This run uses the ASAP7 PDK with modified .lib files. The gates' delay, capacitance and power values were changed, so the results differ from those of the original ASAP7. The other PDK files (.lef, .gds, wire RC) are unchanged.

**config.mk**
```make
export PLATFORM = asap7
export DESIGN_NAME = net_msg_queue
export DESIGN_NICKNAME = d
export VERILOG_FILES = /design/src/rtl/net_msg_queue.sv
export SDC_FILE = /design/constraint.sdc
export NUM_CORES = 1
export LEC_CHECK = 0
export ABC_AREA = 1
export BC_NLDM_LIB_FILES = /design/modified/asap7sc7p5t_AO_RVT_FF_nldm_211120.lib /design/modified/asap7sc7p5t_INVBUF_RVT_FF_nldm_220122.lib /design/modified/asap7sc7p5t_OA_RVT_FF_nldm_211120.lib /design/modified/asap7sc7p5t_SIMPLE_RVT_FF_nldm_211120.lib /design/modified/asap7sc7p5t_SEQ_RVT_FF_nldm_220123.lib
export BUFFER_PORTS_ARGS = -buffer_cell BUFx2_ASAP7_75t_R
export CORE_MARGIN = 1
export CORE_UTILIZATION = 40
export CORNER = BC
export DETAILED_ROUTE_END_ITERATION = 10
export GPL_ROUTABILITY_DRIVEN = 0
export SLEW_MARGIN = 15
export SYNTH_ARGS = -nofsm -noshare
export SYNTH_HDL_FRONTEND = slang
export SYNTH_SLANG_ARGS = --single-unit
```
**constraint.sdc**
```tcl
# times in ps, capacitances in fF
create_clock -name CLK -period 280 [get_ports CLK]
set_clock_uncertainty 15 [all_clocks]
set_input_delay 56 -clock CLK [delete_from_list [all_inputs] [get_ports CLK]]
set_output_delay 56 -clock CLK [all_outputs]
set_load 2 [all_outputs]
```
**src/rtl/net_msg_queue.sv**
```systemverilog
// Receive-side message queue: circular FIFO of network procedure-call messages feeding the messenger.
// Compile with MSGQ_DROPCNT_EN defined to add the saturating DROPCNT port and counter.
module net_msg_queue #(
  parameter int DEPTH = 8,
  parameter int AW    = $clog2(DEPTH)
) (
  input  logic          CLK,
  input  logic          RESET,
  input  logic          MSGSTB,
  input  logic [121:0]  MSGDATA,
  output logic          INRDY,
  output logic          NETREQ,
  output logic [121:0]  NETPARAM,
  input  logic          NETMSGRD,
  output logic [AW:0]   COUNT,
  output logic          OVF,
  output logic          UNDF,
  input  logic          FLAGCLR
`ifdef MSGQ_DROPCNT_EN
  ,
  output logic [15:0]   DROPCNT
`endif
);

  localparam logic [AW:0] FULL = (AW+1)'(DEPTH);

  logic [121:0]  mem [DEPTH];
  logic [AW-1:0] wp, rp, rp_next;
  logic [AW:0]   cnt, cnt_next;
  logic          push_acc, pop_acc, drop, under;

  // A pop frees a slot in the same cycle, so a full queue still accepts a push alongside it.
  always_comb begin
    pop_acc  = NETMSGRD && (cnt != '0);
    push_acc = MSGSTB && ((cnt != FULL) || pop_acc);
    drop     = MSGSTB && !push_acc;
    under    = NETMSGRD && (cnt == '0);
    rp_next  = rp + AW'(pop_acc);
    cnt_next = cnt + (AW+1)'(push_acc) - (AW+1)'(pop_acc);
  end

  always_ff @(posedge CLK) begin
    if (push_acc && !RESET) mem[wp] <= MSGDATA;
  end

  always_ff @(posedge CLK) begin
    if (RESET) begin
      wp       <= '0;
      rp       <= '0;
      cnt      <= '0;
      INRDY    <= 1'b1;
      NETREQ   <= 1'b0;
      NETPARAM <= '0;
    end else begin
      wp     <= wp + AW'(push_acc);
      rp     <= rp_next;
      cnt    <= cnt_next;
      INRDY  <= (cnt_next != FULL);
      NETREQ <= (cnt_next != '0);
      // When the new head is the entry being written this cycle, the array is not yet updated.
      if (cnt_next != '0)
        NETPARAM <= (push_acc && (wp == rp_next)) ? MSGDATA : mem[rp_next];
    end
  end

  always_ff @(posedge CLK) begin
    if (RESET || FLAGCLR) begin
      OVF  <= 1'b0;
      UNDF <= 1'b0;
    end else begin
      if (drop)  OVF  <= 1'b1;
      if (under) UNDF <= 1'b1;
    end
  end

`ifdef MSGQ_DROPCNT_EN
  always_ff @(posedge CLK) begin
    if (RESET || FLAGCLR)                   DROPCNT <= '0;
    else if (drop && (DROPCNT != 16'hFFFF)) DROPCNT <= DROPCNT + 16'd1;
  end
`endif

  assign COUNT = cnt;

endmodule

```
**asap7_excerpts/config.mk**
```make
# Some lines of asap7/config.mk
# The design's config.mk overrides what is set with ?=.
export DONT_USE_CELLS          = *x1p*_ASAP7* *xp*_ASAP7*
export DONT_USE_CELLS          += SDF* ICG*
export MIN_ROUTING_LAYER       ?= M2
export MIN_CLK_ROUTING_LAYER   ?= M4
export MAX_ROUTING_LAYER       ?= M7
```
**asap7_excerpts/tech.lef**
```lef
# Some lines of asap7/lef/asap7_tech_1x_201209.lef
LAYER M2
  TYPE ROUTING ;
  DIRECTION HORIZONTAL ;
  WIDTH 0.018 ;
  PITCH 0.045 0.036 ;
END M2
LAYER M3
  TYPE ROUTING ;
  DIRECTION VERTICAL ;
  PITCH 0.036 ;
  WIDTH 0.018 ;
END M3
LAYER M4
  TYPE ROUTING ;
  DIRECTION HORIZONTAL ;
  PITCH 0.048 ;
  WIDTH 0.024 ;
END M4
LAYER M5
  TYPE ROUTING ;
  DIRECTION VERTICAL ;
  PITCH 0.048 ;
  WIDTH 0.024 ;
END M5
LAYER M6
  TYPE ROUTING ;
  DIRECTION HORIZONTAL ;
  PITCH 0.064 ;
  WIDTH 0.032 ;
END M6
LAYER M7
  TYPE ROUTING ;
  DIRECTION VERTICAL ;
  PITCH 0.064 ;
  WIDTH 0.032 ;
  TYPE ROUTING ;
  DIRECTION VERTICAL ;
END M7
# Some lines of asap7/lef/asap7sc7p5t_28_R_1x_220121a.lef
SITE asap7sc7p5t
  CLASS CORE ;
  SIZE 0.054 BY 0.270 ;
END asap7sc7p5t
```
**asap7_excerpts/setRC.tcl**
```tcl
# Some lines of asap7/setRC.tcl
# Resistance in kohm and capacitance in fF, per um of wire. Final timing uses extracted values instead.
set_layer_rc -layer M2 -resistance 4.62311E-02 -capacitance 1.84542E-01
set_layer_rc -layer M3 -resistance 3.63251E-02 -capacitance 1.53955E-01
set_layer_rc -layer M4 -resistance 2.03083E-02 -capacitance 1.89434E-01
set_layer_rc -layer M5 -resistance 1.93005E-02 -capacitance 1.71593E-01
set_layer_rc -layer M6 -resistance 1.18619E-02 -capacitance 1.76146E-01
set_layer_rc -layer M7 -resistance 1.25311E-02 -capacitance 1.47030E-01
set_wire_rc -signal -resistance 3.23151E-02 -capacitance 1.73323E-01
set_wire_rc -clock -resistance 5.13971E-02 -capacitance 1.44549E-01
```
**asap7_excerpts/modified/cells.lib**
```liberty
/* modified .lib: these are not the original PDK's values */
/* Excerpt of the modified library that the flow read. Cells: for some kinds of gate, the type with
   the most instances after synthesis. It also covers part of the worst setup path after layout.
   Some of that path's arcs have their delay table, with only the index points near the path's slews
   and loads. Where several tables fit an arc's edges, the slowest sets its delay; tables that set
   no delay on this path are left out. Further tables are examples, with their first few index
   points only. All files have the units and conditions of the first. Other cells, attributes and
   tables are omitted. */
/* /design/modified/asap7sc7p5t_AO_RVT_FF_nldm_211120.lib (modified) */
library (asap7sc7p5t_AO_RVT_FF_nldm_211120) {
  delay_model : table_lookup;
  capacitive_load_unit (1,ff);
  leakage_power_unit : "1pW";
  time_unit : "1ps";
  voltage_unit : "1V";
  nom_voltage : 0.77;
  lu_table_template (delay_template_7x7_x1) {
    variable_1 : input_net_transition;
    variable_2 : total_output_net_capacitance;
  }
  cell (AO21x1_ASAP7_75t_R) {
    area : 0.08748;
    leakage_power () {
      value : 144.347;
    }
    pin (Y) {
      direction : output;
      function : "(A1 * A2) + (B)";
      timing () {
        related_pin : "A1";
        timing_sense : positive_unate;
        timing_type : combinational;
        cell_rise (delay_template_7x7_x1) {
          index_1 ("5, 10");
          index_2 ("0.72, 1.44, 2.88");
          values ( \
            "11.8133, 13.9926, 17.896", \
            "12.6544, 14.8373, 18.7356" \
          );
        }
      }
    }
    pin (A1) {
      direction : input;
      capacitance : 0.620008;
    }
    pin (A2) {
      direction : input;
      capacitance : 0.634173;
    }
    pin (B) {
      direction : input;
      capacitance : 0.634463;
    }
  }
}
/* /design/modified/asap7sc7p5t_INVBUF_RVT_FF_nldm_220122.lib (modified) */
library (asap7sc7p5t_INVBUF_RVT_FF_nldm_211120) {
  lu_table_template (delay_template_7x7_x1) {
    variable_1 : input_net_transition;
    variable_2 : total_output_net_capacitance;
  }
  cell (BUFx2_ASAP7_75t_R) {
    area : 0.0729;
    leakage_power () {
      value : 162.65;
    }
    pin (Y) {
      direction : output;
      function : "A";
    }
    pin (A) {
      direction : input;
      capacitance : 0.646287;
    }
  }
  cell (BUFx6f_ASAP7_75t_R) {
    area : 0.1458;
    pin (Y) {
      direction : output;
      function : "A";
      timing () {
        related_pin : "A";
        timing_sense : positive_unate;
        timing_type : combinational;
        cell_fall (delay_template_7x7_x1) {
          index_1 ("10, 20");
          index_2 ("5.76, 11.52, 23.04, 46.08");
          values ( \
            "11.8374, 14.0186, 17.8517, 25.1544", \
            "14.2869, 16.4281, 20.2591, 27.5811" \
          );
        }
      }
    }
    pin (A) {
      direction : input;
      capacitance : 1.49314;
    }
  }
  cell (INVx1_ASAP7_75t_R) {
    area : 0.04374;
    leakage_power () {
      value : 45.6627;
    }
    pin (Y) {
      direction : output;
      function : "!A";
      timing () {
        related_pin : "A";
        timing_sense : negative_unate;
        timing_type : combinational;
        cell_rise (delay_template_7x7_x1) {
          index_1 ("5, 10");
          index_2 ("0.72, 1.44");
          values ( \
            "4.73622, 6.5371", \
            "6.08402, 8.07062" \
          );
        }
      }
    }
    pin (A) {
      direction : input;
      capacitance : 0.670042;
    }
  }
}
/* /design/modified/asap7sc7p5t_OA_RVT_FF_nldm_211120.lib (modified) */
library (asap7sc7p5t_OA_RVT_FF_nldm_211120) {
  lu_table_template (delay_template_7x7_x1) {
    variable_1 : input_net_transition;
    variable_2 : total_output_net_capacitance;
  }
  cell (OA21x2_ASAP7_75t_R) {
    area : 0.10206;
    leakage_power () {
      value : 127.864;
    }
    pin (Y) {
      direction : output;
      function : "(A1 * B) + (A2 * B)";
      timing () {
        related_pin : "A1";
        timing_sense : positive_unate;
        timing_type : combinational;
        cell_rise (delay_template_7x7_x1) {
          index_1 ("5, 10, 20");
          index_2 ("1.44, 2.88, 5.76");
          values ( \
            "13.5709, 15.7666, 19.5278", \
            "14.839, 17.0352, 20.7934", \
            "17.2702, 19.4438, 23.1944" \
          );
        }
      }
    }
    pin (A1) {
      direction : input;
      capacitance : 0.748212;
    }
    pin (A2) {
      direction : input;
      capacitance : 0.784673;
    }
    pin (B) {
      direction : input;
      capacitance : 0.769948;
    }
  }
}
/* /design/modified/asap7sc7p5t_SIMPLE_RVT_FF_nldm_211120.lib (modified) */
library (asap7sc7p5t_SIMPLE_RVT_FF_nldm_250407) {
  lu_table_template (delay_template_7x7) {
    variable_1 : input_net_transition;
    variable_2 : total_output_net_capacitance;
  }
  power_lut_template (power_template_7x7) {
    variable_1 : input_transition_time;
    variable_2 : total_output_net_capacitance;
  }
  cell (AND2x2_ASAP7_75t_R) {
    area : 0.08748;
    cell_leakage_power : 138.912;
    leakage_power () {
      value : 138.912;
    }
    pin (Y) {
      direction : output;
      function : "(A * B)";
      timing () {
        related_pin : "A";
        timing_sense : positive_unate;
        timing_type : combinational;
        cell_fall (delay_template_7x7) {
          index_1 ("10, 20");
          index_2 ("1.44, 2.88");
          values ( \
            "8.90449, 10.1229", \
            "10.7005, 11.9195" \
          );
        }
      }
    }
    pin (A) {
      direction : input;
      capacitance : 0.757806;
    }
    pin (B) {
      direction : input;
      capacitance : 0.773195;
    }
  }
  cell (FAx1_ASAP7_75t_R) {
    area : 0.20412;
    cell_leakage_power : 290.86;
    leakage_power () {
      value : 290.86;
    }
    pin (CON) {
      direction : output;
      function : "(!A * !B) + (!A * !CI) + (!B * !CI)";
      timing () {
        related_pin : "B";
        timing_sense : negative_unate;
        timing_type : combinational;
        when : "(!A * CI)";
        cell_rise (delay_template_7x7) {
          index_1 ("10, 20, 40");
          index_2 ("0.72, 1.44, 2.88");
          values ( \
            "15.0096, 18.5907, 25.5237", \
            "17.7237, 21.3042, 28.2871", \
            "22.5364, 26.7674, 34.0319" \
          );
        }
      }
    }
    pin (SN) {
      direction : output;
      function : "(A * B * !CI) + (A * !B * CI) + (!A * B * CI) + (!A * !B * !CI)";
    }
    pin (A) {
      direction : input;
      capacitance : 2.4315;
    }
    pin (B) {
      direction : input;
      capacitance : 2.66796;
    }
    pin (CI) {
      direction : input;
      capacitance : 1.96504;
    }
  }
  cell (NAND2x1_ASAP7_75t_R) {
    area : 0.08748;
    cell_leakage_power : 105.153;
    leakage_power () {
      value : 105.153;
    }
    pin (Y) {
      direction : output;
      function : "(!A) + (!B)";
      timing () {
        related_pin : "B";
        timing_sense : negative_unate;
        timing_type : combinational;
        cell_fall (delay_template_7x7) {
          index_1 ("5, 10, 20, 40");
          index_2 ("1.44, 2.88, 5.76");
          values ( \
            "4.09798, 5.93141, 9.54862", \
            "4.98905, 6.86117, 10.4872", \
            "6.17438, 8.57076, 12.3847", \
            "7.6123, 10.7821, 15.7285" \
          );
        }
      }
      internal_power () {
        related_pin : "B";
        rise_power (power_template_7x7) {
          index_1 ("5, 10, 20");
          index_2 ("0.72, 1.44");
          values ( \
            "0.233093, 0.254846", \
            "0.212594, 0.231467", \
            "0.205348, 0.216638" \
          );
        }
      }
    }
    pin (A) {
      direction : input;
      capacitance : 1.2732;
    }
    pin (B) {
      direction : input;
      capacitance : 1.27505;
    }
  }
  cell (NOR2x1_ASAP7_75t_R) {
    area : 0.08748;
    cell_leakage_power : 52.7538;
    leakage_power () {
      value : 52.7538;
    }
    pin (Y) {
      direction : output;
      function : "(!A * !B)";
      internal_power () {
        related_pin : "B";
        rise_power (power_template_7x7) {
          index_1 ("5, 10");
          index_2 ("0.72, 1.44, 2.88");
          values ( \
            "0.297216, 0.304085, 0.309609", \
            "0.28958, 0.295276, 0.302782" \
          );
        }
      }
    }
    pin (A) {
      direction : input;
      capacitance : 1.04586;
    }
    pin (B) {
      direction : input;
      capacitance : 1.06002;
    }
  }
  cell (NOR2x2_ASAP7_75t_R) {
    area : 0.1458;
    pin (Y) {
      direction : output;
      function : "(!A * !B)";
      timing () {
        related_pin : "B";
        timing_sense : negative_unate;
        timing_type : combinational;
        cell_rise (delay_template_7x7) {
          index_1 ("10, 20");
          index_2 ("1.44, 2.88, 5.76");
          values ( \
            "5.68507, 7.28043, 10.1871", \
            "7.03572, 9.14896, 12.5704" \
          );
        }
      }
    }
    pin (A) {
      direction : input;
      capacitance : 2.02398;
    }
    pin (B) {
      direction : input;
      capacitance : 2.13752;
    }
  }
  cell (OR3x2_ASAP7_75t_R) {
    area : 0.10206;
    pin (Y) {
      direction : output;
      function : "(A) + (B) + (C)";
      timing () {
        related_pin : "A";
        timing_sense : positive_unate;
        timing_type : combinational;
        cell_fall (delay_template_7x7) {
          index_1 ("5, 10, 20, 40");
          index_2 ("5.76, 11.52");
          values ( \
            "15.8003, 19.9251", \
            "16.4304, 20.5551", \
            "17.9056, 22.0259", \
            "20.791, 24.9131" \
          );
        }
      }
    }
    pin (A) {
      direction : input;
      capacitance : 0.634934;
    }
    pin (B) {
      direction : input;
      capacitance : 0.59474;
    }
    pin (C) {
      direction : input;
      capacitance : 0.624106;
    }
  }
  cell (OR4x1_ASAP7_75t_R) {
    area : 0.10206;
    cell_leakage_power : 105.167;
    leakage_power () {
      value : 105.167;
    }
    pin (Y) {
      direction : output;
      function : "(A) + (B) + (C) + (D)";
    }
    pin (A) {
      direction : input;
      capacitance : 0.637222;
    }
    pin (B) {
      direction : input;
      capacitance : 0.595236;
    }
    pin (C) {
      direction : input;
      capacitance : 0.593964;
    }
    pin (D) {
      direction : input;
      capacitance : 0.61153;
    }
  }
  cell (XOR2x2_ASAP7_75t_R) {
    area : 0.16038;
    cell_leakage_power : 257.084;
    leakage_power () {
      value : 257.084;
    }
    pin (Y) {
      direction : output;
      function : "(A * !B) + (!A * B)";
      timing () {
        related_pin : "A";
        timing_sense : non_unate;
        timing_type : combinational;
        cell_fall (delay_template_7x7) {
          index_1 ("5, 10");
          index_2 ("1.44, 2.88, 5.76");
          values ( \
            "13.8742, 15.7817, 18.9171", \
            "15.0106, 16.9164, 20.0504" \
          );
        }
      }
    }
    pin (A) {
      direction : input;
      capacitance : 1.18503;
    }
    pin (B) {
      direction : input;
      capacitance : 1.28727;
    }
  }
}
/* /design/modified/asap7sc7p5t_SEQ_RVT_FF_nldm_220123.lib (modified) */
library (asap7sc7p5t_SEQ_RVT_FF_nldm_220123) {
  lu_table_template (delay_template_7x7) {
    variable_1 : input_net_transition;
    variable_2 : total_output_net_capacitance;
  }
  power_lut_template (passive_power_template_7x1) {
    variable_1 : input_transition_time;
  }
  cell (DFFHQNx1_ASAP7_75t_R) {
    area : 0.2916;
    leakage_power () {
      value : 284.819;
    }
    pin (QN) {
      direction : output;
      function : "IQN";
      timing () {
        related_pin : "CLK";
        timing_sense : non_unate;
        timing_type : rising_edge;
        cell_fall (delay_template_7x7) {
          index_1 ("10, 20");
          index_2 ("0.72, 1.44, 2.88, 5.76");
          values ( \
            "26.3219, 29.1073, 33.6141, 40.5241", \
            "28.4396, 31.2258, 35.7278, 42.6401" \
          );
        }
      }
    }
    pin (CLK) {
      direction : input;
      capacitance : 0.50635;
      internal_power () {
        when : "(!D * !QN)";
        fall_power (passive_power_template_7x1) {
          index_1 ("5, 10, 20");
          values ( \
            "0.459861, 0.456149, 0.452845" \
          );
        }
      }
    }
    pin (D) {
      direction : input;
      capacitance : 0.602709;
    }
    ff (IQN,IQNN) {
      clocked_on : "CLK";
      next_state : "!D";
    }
  }
}
```
(results with the modified .lib)
* The excerpt's cells in the synthesized netlist
** Cells by type
- NAND2x1 :: number 1730, total area 151.340 um^2
- INVx1 :: number 1242, total area 54.325 um^2
- DFFHQNx1 :: number 1112, total area 324.259 um^2
- NOR2x1 :: number 982, total area 85.905 um^2
- AO21x1 :: number 980, total area 85.730 um^2
- BUFx2 :: number 539, total area 39.293 um^2
- AND2x2 :: number 373, total area 32.630 um^2
- OR4x1 :: number 131, total area 13.370 um^2
- XOR2x2 :: number 3, total area 0.481 um^2
- OA21x2 :: number 3, total area 0.306 um^2
- FAx1 :: number 1, total area 0.204 um^2
- types not in the excerpt (11) :: number 893, total area 141.309 um^2
- all cells :: number 7989, total area 929.154 um^2

* Cell delays on the worst setup path of the routed design
Loads are pin plus wire capacitance. Wire resistance can move a delay away from a plain table lookup.
** Start of the path
- Path type :: register to register
- Clock arrival at the launching flip-flop :: 64.5 ps
** Arc by arc
- DFFHQNx1 :: timing arc CLK->QN, edge in and out rise->fall, input wire delay 0.0 ps, slew at the input 11.3 ps, load 2.37 fF, arc delay 32.2 ps
- AND2x2 :: timing arc A->Y, edge in and out fall->fall, input wire delay 0.1 ps, slew at the input 17.6 ps, load 1.37 fF, arc delay 10.2 ps
- NAND2x1 :: timing arc A->Y, edge in and out fall->rise, input wire delay 0.1 ps, slew at the input 3.9 ps, load 3.59 fF, arc delay 9.3 ps
- NAND2x2 :: timing arc B->Y, edge in and out rise->fall, input wire delay 0.2 ps, slew at the input 16.5 ps, load 4.32 fF, arc delay 6.8 ps
- INVx1 :: timing arc A->Y, edge in and out fall->rise, input wire delay 0.3 ps, slew at the input 9.5 ps, load 1.32 fF, arc delay 7.6 ps
- NAND2x1 :: timing arc B->Y, edge in and out rise->fall, input wire delay 0.1 ps, slew at the input 9.7 ps, load 2.91 fF, arc delay 6.8 ps
- NAND2x1 :: timing arc B->Y, edge in and out fall->rise, input wire delay 0.2 ps, slew at the input 10.2 ps, load 2.16 fF, arc delay 7.3 ps
- NAND2x1 :: timing arc B->Y, edge in and out rise->fall, input wire delay 0.2 ps, slew at the input 11.3 ps, load 2.71 fF, arc delay 6.8 ps
- FAx1 :: timing arc B->CON, edge in and out fall->rise, input wire delay 0.2 ps, slew at the input 12.1 ps, load 1.18 fF, arc delay 17.8 ps
- XOR2x2 :: timing arc A->Y, edge in and out rise->rise, input wire delay 0.1 ps, slew at the input 29.8 ps, load 1.30 fF, arc delay 21.5 ps
- XOR2x2 :: timing arc A->Y, edge in and out rise->fall, input wire delay 0.1 ps, slew at the input 6.5 ps, load 3.27 fF, arc delay 16.4 ps
- NOR2x2 :: timing arc B->Y, edge in and out fall->rise, input wire delay 0.2 ps, slew at the input 10.4 ps, load 3.58 fF, arc delay 8.0 ps
- NAND3x2 :: timing arc A->Y, edge in and out rise->fall, input wire delay 0.3 ps, slew at the input 11.3 ps, load 6.66 fF, arc delay 7.2 ps
- OR3x2 :: timing arc A->Y, edge in and out fall->fall, input wire delay 2.4 ps, slew at the input 15.9 ps, load 6.40 fF, arc delay 17.5 ps
- BUFx6f :: timing arc A->Y, edge in and out fall->fall, input wire delay 0.9 ps, slew at the input 12.9 ps, load 9.62 fF, arc delay 11.8 ps
- BUFx6f :: timing arc A->Y, edge in and out fall->fall, input wire delay 4.6 ps, slew at the input 17.7 ps, load 16.78 fF, arc delay 14.4 ps
- AND2x2 :: timing arc B->Y, edge in and out fall->fall, input wire delay 8.0 ps, slew at the input 28.9 ps, load 1.32 fF, arc delay 11.2 ps
- NAND2x1 :: timing arc B->Y, edge in and out fall->rise, input wire delay 0.1 ps, slew at the input 4.0 ps, load 0.79 fF, arc delay 3.8 ps
- AND2x2 :: timing arc A->Y, edge in and out rise->rise, input wire delay 0.1 ps, slew at the input 7.0 ps, load 0.67 fF, arc delay 7.4 ps
** At the end point
- Arrival :: 306.6 ps
- Data required time :: 316.8 ps
- Path slack :: 10.2 ps

(results with the modified .lib)
==> impl_metrics.csv <==
group,metric,value,unit
critical_path,startpoint_type,"flop",
drt,avgViaCountPerCell,7.068,
cts,clkTransAtPathRegs,23,ps
grt,pin_count_of_the_biggest_net_entering_global_routing,65,
die,number_of_primary_i_o_pins,257,
yosys,net_count_synth,8117,
cts,worstSkewPairLatency,65,ps
drt,route.final.wire_length,22450,µm
die,die-width,50.20,µm
place,placedCellCount,8568,
status,status,"complete, no violations",
drt,avgRoutedWirePerCell,2.482,µm
timing,fin_crit_share,96.35,%
die,initial_core_util,40.14,%
pwr,static-leakage-power,1154,nW
pwr,power.ir.vdd_worst,0.01125,V
critical_path,critical_path.most_common_cell,"NAND2x1_ASAP7_75t_R",
yosys,synth_warnings,1,
critical_path,setup.worst_path.class,"flop to flop",
cells_and_area,instances_no_fill,9046,
timing,worst_slew_pin_slew,180.2,ps
grt,grt_pass1_vias,57505,
yosys,synth-async-reset-ratio,0,%
yosys,synthDistinctLibCells,22,
cts,cts_made_buffers,55,
drt,drt_first_iter_violations,1099,
cts,cts.htree.levels,2,
critical_path,crit_path_end_kind,"flop",
timing,timing.final.setup_violations,0,
die,die_h,50.20,µm
yosys,synth.most_common_cell,"NAND2x1_ASAP7_75t_R",
grt,grt_usage,10.42,%
cts,tritoncts_clock_tree,"built",
timing,whs,11.12,ps
grt,grt_remaining_overflow,0,
die,core,2315,µm²
timing,grt_setup_unrepaired,"no",
yosys,post_synth_instance_area,929.2,µm²
cts,ctsRootBufferMaster,"BUFx16f_ASAP7_75t_R",
cells_and_area,antenna_cells_inserted,0,
drt,drc_errors,0,
critical_path,timing.critical_path.arrival,307,ps
place,place_hpwl,15470,µm
pwr,power.density,26280,nW/µm²
cells_and_area,post_route_cells_drive_above_1_share,18.26,%
yosys,synth-seq-cells,1112,
critical_path,slowest_delay,32,ps
timing,fmax,3707,MHz
cells_and_area,design.final.nets,8687,
timing,worst_slew_margin_rel,43.68,%
timing,final.min_clock_period,269.8,ps
yosys,synth_top_cells_by_count,"NAND2x1_ASAP7_75t_R, INVx1_ASAP7_75t_R, DFFHQNx1_ASAP7_75t_R, NOR2x1_ASAP7_75t_R, AO21x1_ASAP7_75t_R",
critical_path,critical_path_required,317,ps
yosys,avgSynthCellArea,0.1163,µm²
critical_path,crit_path_cell_trace,"AND2x2 -> NAND2x1 -> NAND2x2 -> INVx1 -> NAND2x1 -> NAND2x1 -> NAND2x1 -> FAx1 -> XOR2x2 -> XOR2x2 -> NOR2x2 -> NAND3x2 -> OR3x2 -> BUFx6f -> BUFx6f -> AND2x2 -> NAND2x1 -> AND2x2",
cells_and_area,synthToLayoutAreaGrowth,10.64,%
yosys,synth_top_cell_by_area,"DFFHQNx1_ASAP7_75t_R",
timing,hold_violations,0,
place,post-place-ws,-19.96,ps
die,die_area,2520,µm²
flow_run,drv_cap,0,
place,place.port_buffers,256,
drt,antenna_violating_nets_post_route,0,
min_path,min_path_type,"primary input to flop",
critical_path,slowest_stage,"DFFHQNx1_ASAP7_75t_R",
cts,cts.sink_count,1112,
timing,worst_slack,10.23,ps
cts,clk_path_buf_depth,3,
yosys,synth_top_flop_cell,"DFFHQNx1_ASAP7_75t_R",
timing,tns,0,ps
yosys,synth.area.top_cells,"DFFHQNx1_ASAP7_75t_R, NAND2x1_ASAP7_75t_R, NAND3x1_ASAP7_75t_R, NOR2x1_ASAP7_75t_R, AO21x1_ASAP7_75t_R",
drt,first_pass_iters,4,
critical_path,path_max_fanout,17,
die,core.rowCount,178,
yosys,syn_inst,7989,
drt,routed-via-count,63935,
grt,first_pass_grt_wire_length,33310,µm
yosys,synthDominantCellAreaShare,34.90,%
yosys,synth_sequential_area_ratio,34.90,%
timing,final-max-slew-violation-count,0,
[sequential cells by signal, summed over array words and instances, names as in the netlist]
register,count
UNDF,1
OVF,1
INRDY,1
wp,3
mem,976
rp,3
NETREQ,1
COUNT,4
NETPARAM,122
[worst max-delay path, delay by kind of cell (launching register included)]
family,cells,cell delay (ps)
AND/OR/NAND/NOR,12,102
adder cells (fa/ha/maj),1,18
buffers and inverters,3,34
XOR/XNOR,2,38
flip-flops,1,32
[report_power, final]
part / internal, W / switching, W
sequential: 0.00566 / 0.000579
clock: 0.00172 / 0.00222
combinational: 0.00526 / 0.0116
[layout make-up]
class / count / area, µm²
fill: 11762 / 1287
multi-input combinational: 5082 / 511.1
sequential: 1112 / 324.3
timing repair buffer: 1066 / 94.62
inverter: 1242 / 54.40
clock buffer: 85 / 29.01
tap: 446 / 13.01
clock inverter: 13 / 1.633
[timing repair]
action | 4_1_cts | 5_1_grt
hold endpoints to repair | 377 | 0
endpoints found under the setup margin | 0 | 12
resized for setup | 0 | 1
hold buffers | 378 | 0
setup buffers | 0 | 2
[through the flow]
stage	cell area, µm²	utilization (%)	total power [W]
final	1028	44.41	0.02702
after CTS	1028	44.40	0.02713
after global routing	1028	44.41	0.02811
after floorplan	929.9	-	0.02040
after global placement	969.6	41.88	0.02297
after detailed placement	969.6	41.88	0.02305
[kinds of logic (layout without fill, tap and decap cells)]
family,Yosys count,count (layout),share of synthesized area [%]
fa+ha+maj,1,1,0.02197
buf+inv,1795,2406,10.23
flops,1112,1112,34.90
compound gates,985,985,9.285
xor+xnor,4,4,0.06904
simple gates,4092,4092,45.50
[placed cells by master, fill, tap and decap left out, types with 9 or more instances in the layout]
master                   n
NOR2x1_ASAP7_75t_R     979
BUFx3_ASAP7_75t_R      255
INVx1_ASAP7_75t_R     1239
BUFx6f_ASAP7_75t_R     176
NAND3x1_ASAP7_75t_R    859
AND2x2_ASAP7_75t_R     372
NAND2x1_ASAP7_75t_R   1722
AND3x1_ASAP7_75t_R       9
BUFx2_ASAP7_75t_R      644
DFFHQNx1_ASAP7_75t_R  1112
BUFx12_ASAP7_75t_R       9
AO21x1_ASAP7_75t_R     980
OR4x1_ASAP7_75t_R      125
BUFx24_ASAP7_75t_R      54
[path summary, 6_finish.rpt]
check | from | to | slack, ps | depth (start not counted)
setup / recovery | COUNT[3] | NETPARAM[105] | 10 | 18
hold / removal | MSGDATA[36] | mem[7][36] | 11 | 4
setup reg to reg | COUNT[3] | NETPARAM[105] | 10 | 18
hold reg to reg | rp[2] | rp[2] | 21 | 2
[metal layers]
layer  vias to the layer above  share of wire, %  GRT usage, %  wire, µm
M1                       25472                 -             -         -
M2                       35482                44         27.35      9932
M3                        2723                47         20.54     10460
M4                         252               7.8         1.644      1750
M5                           6               1.2         1.035       270
M6                           0              0.14        0.1306        31
M7                           -                 0             0         0
(Power assumes the default switching activity.)
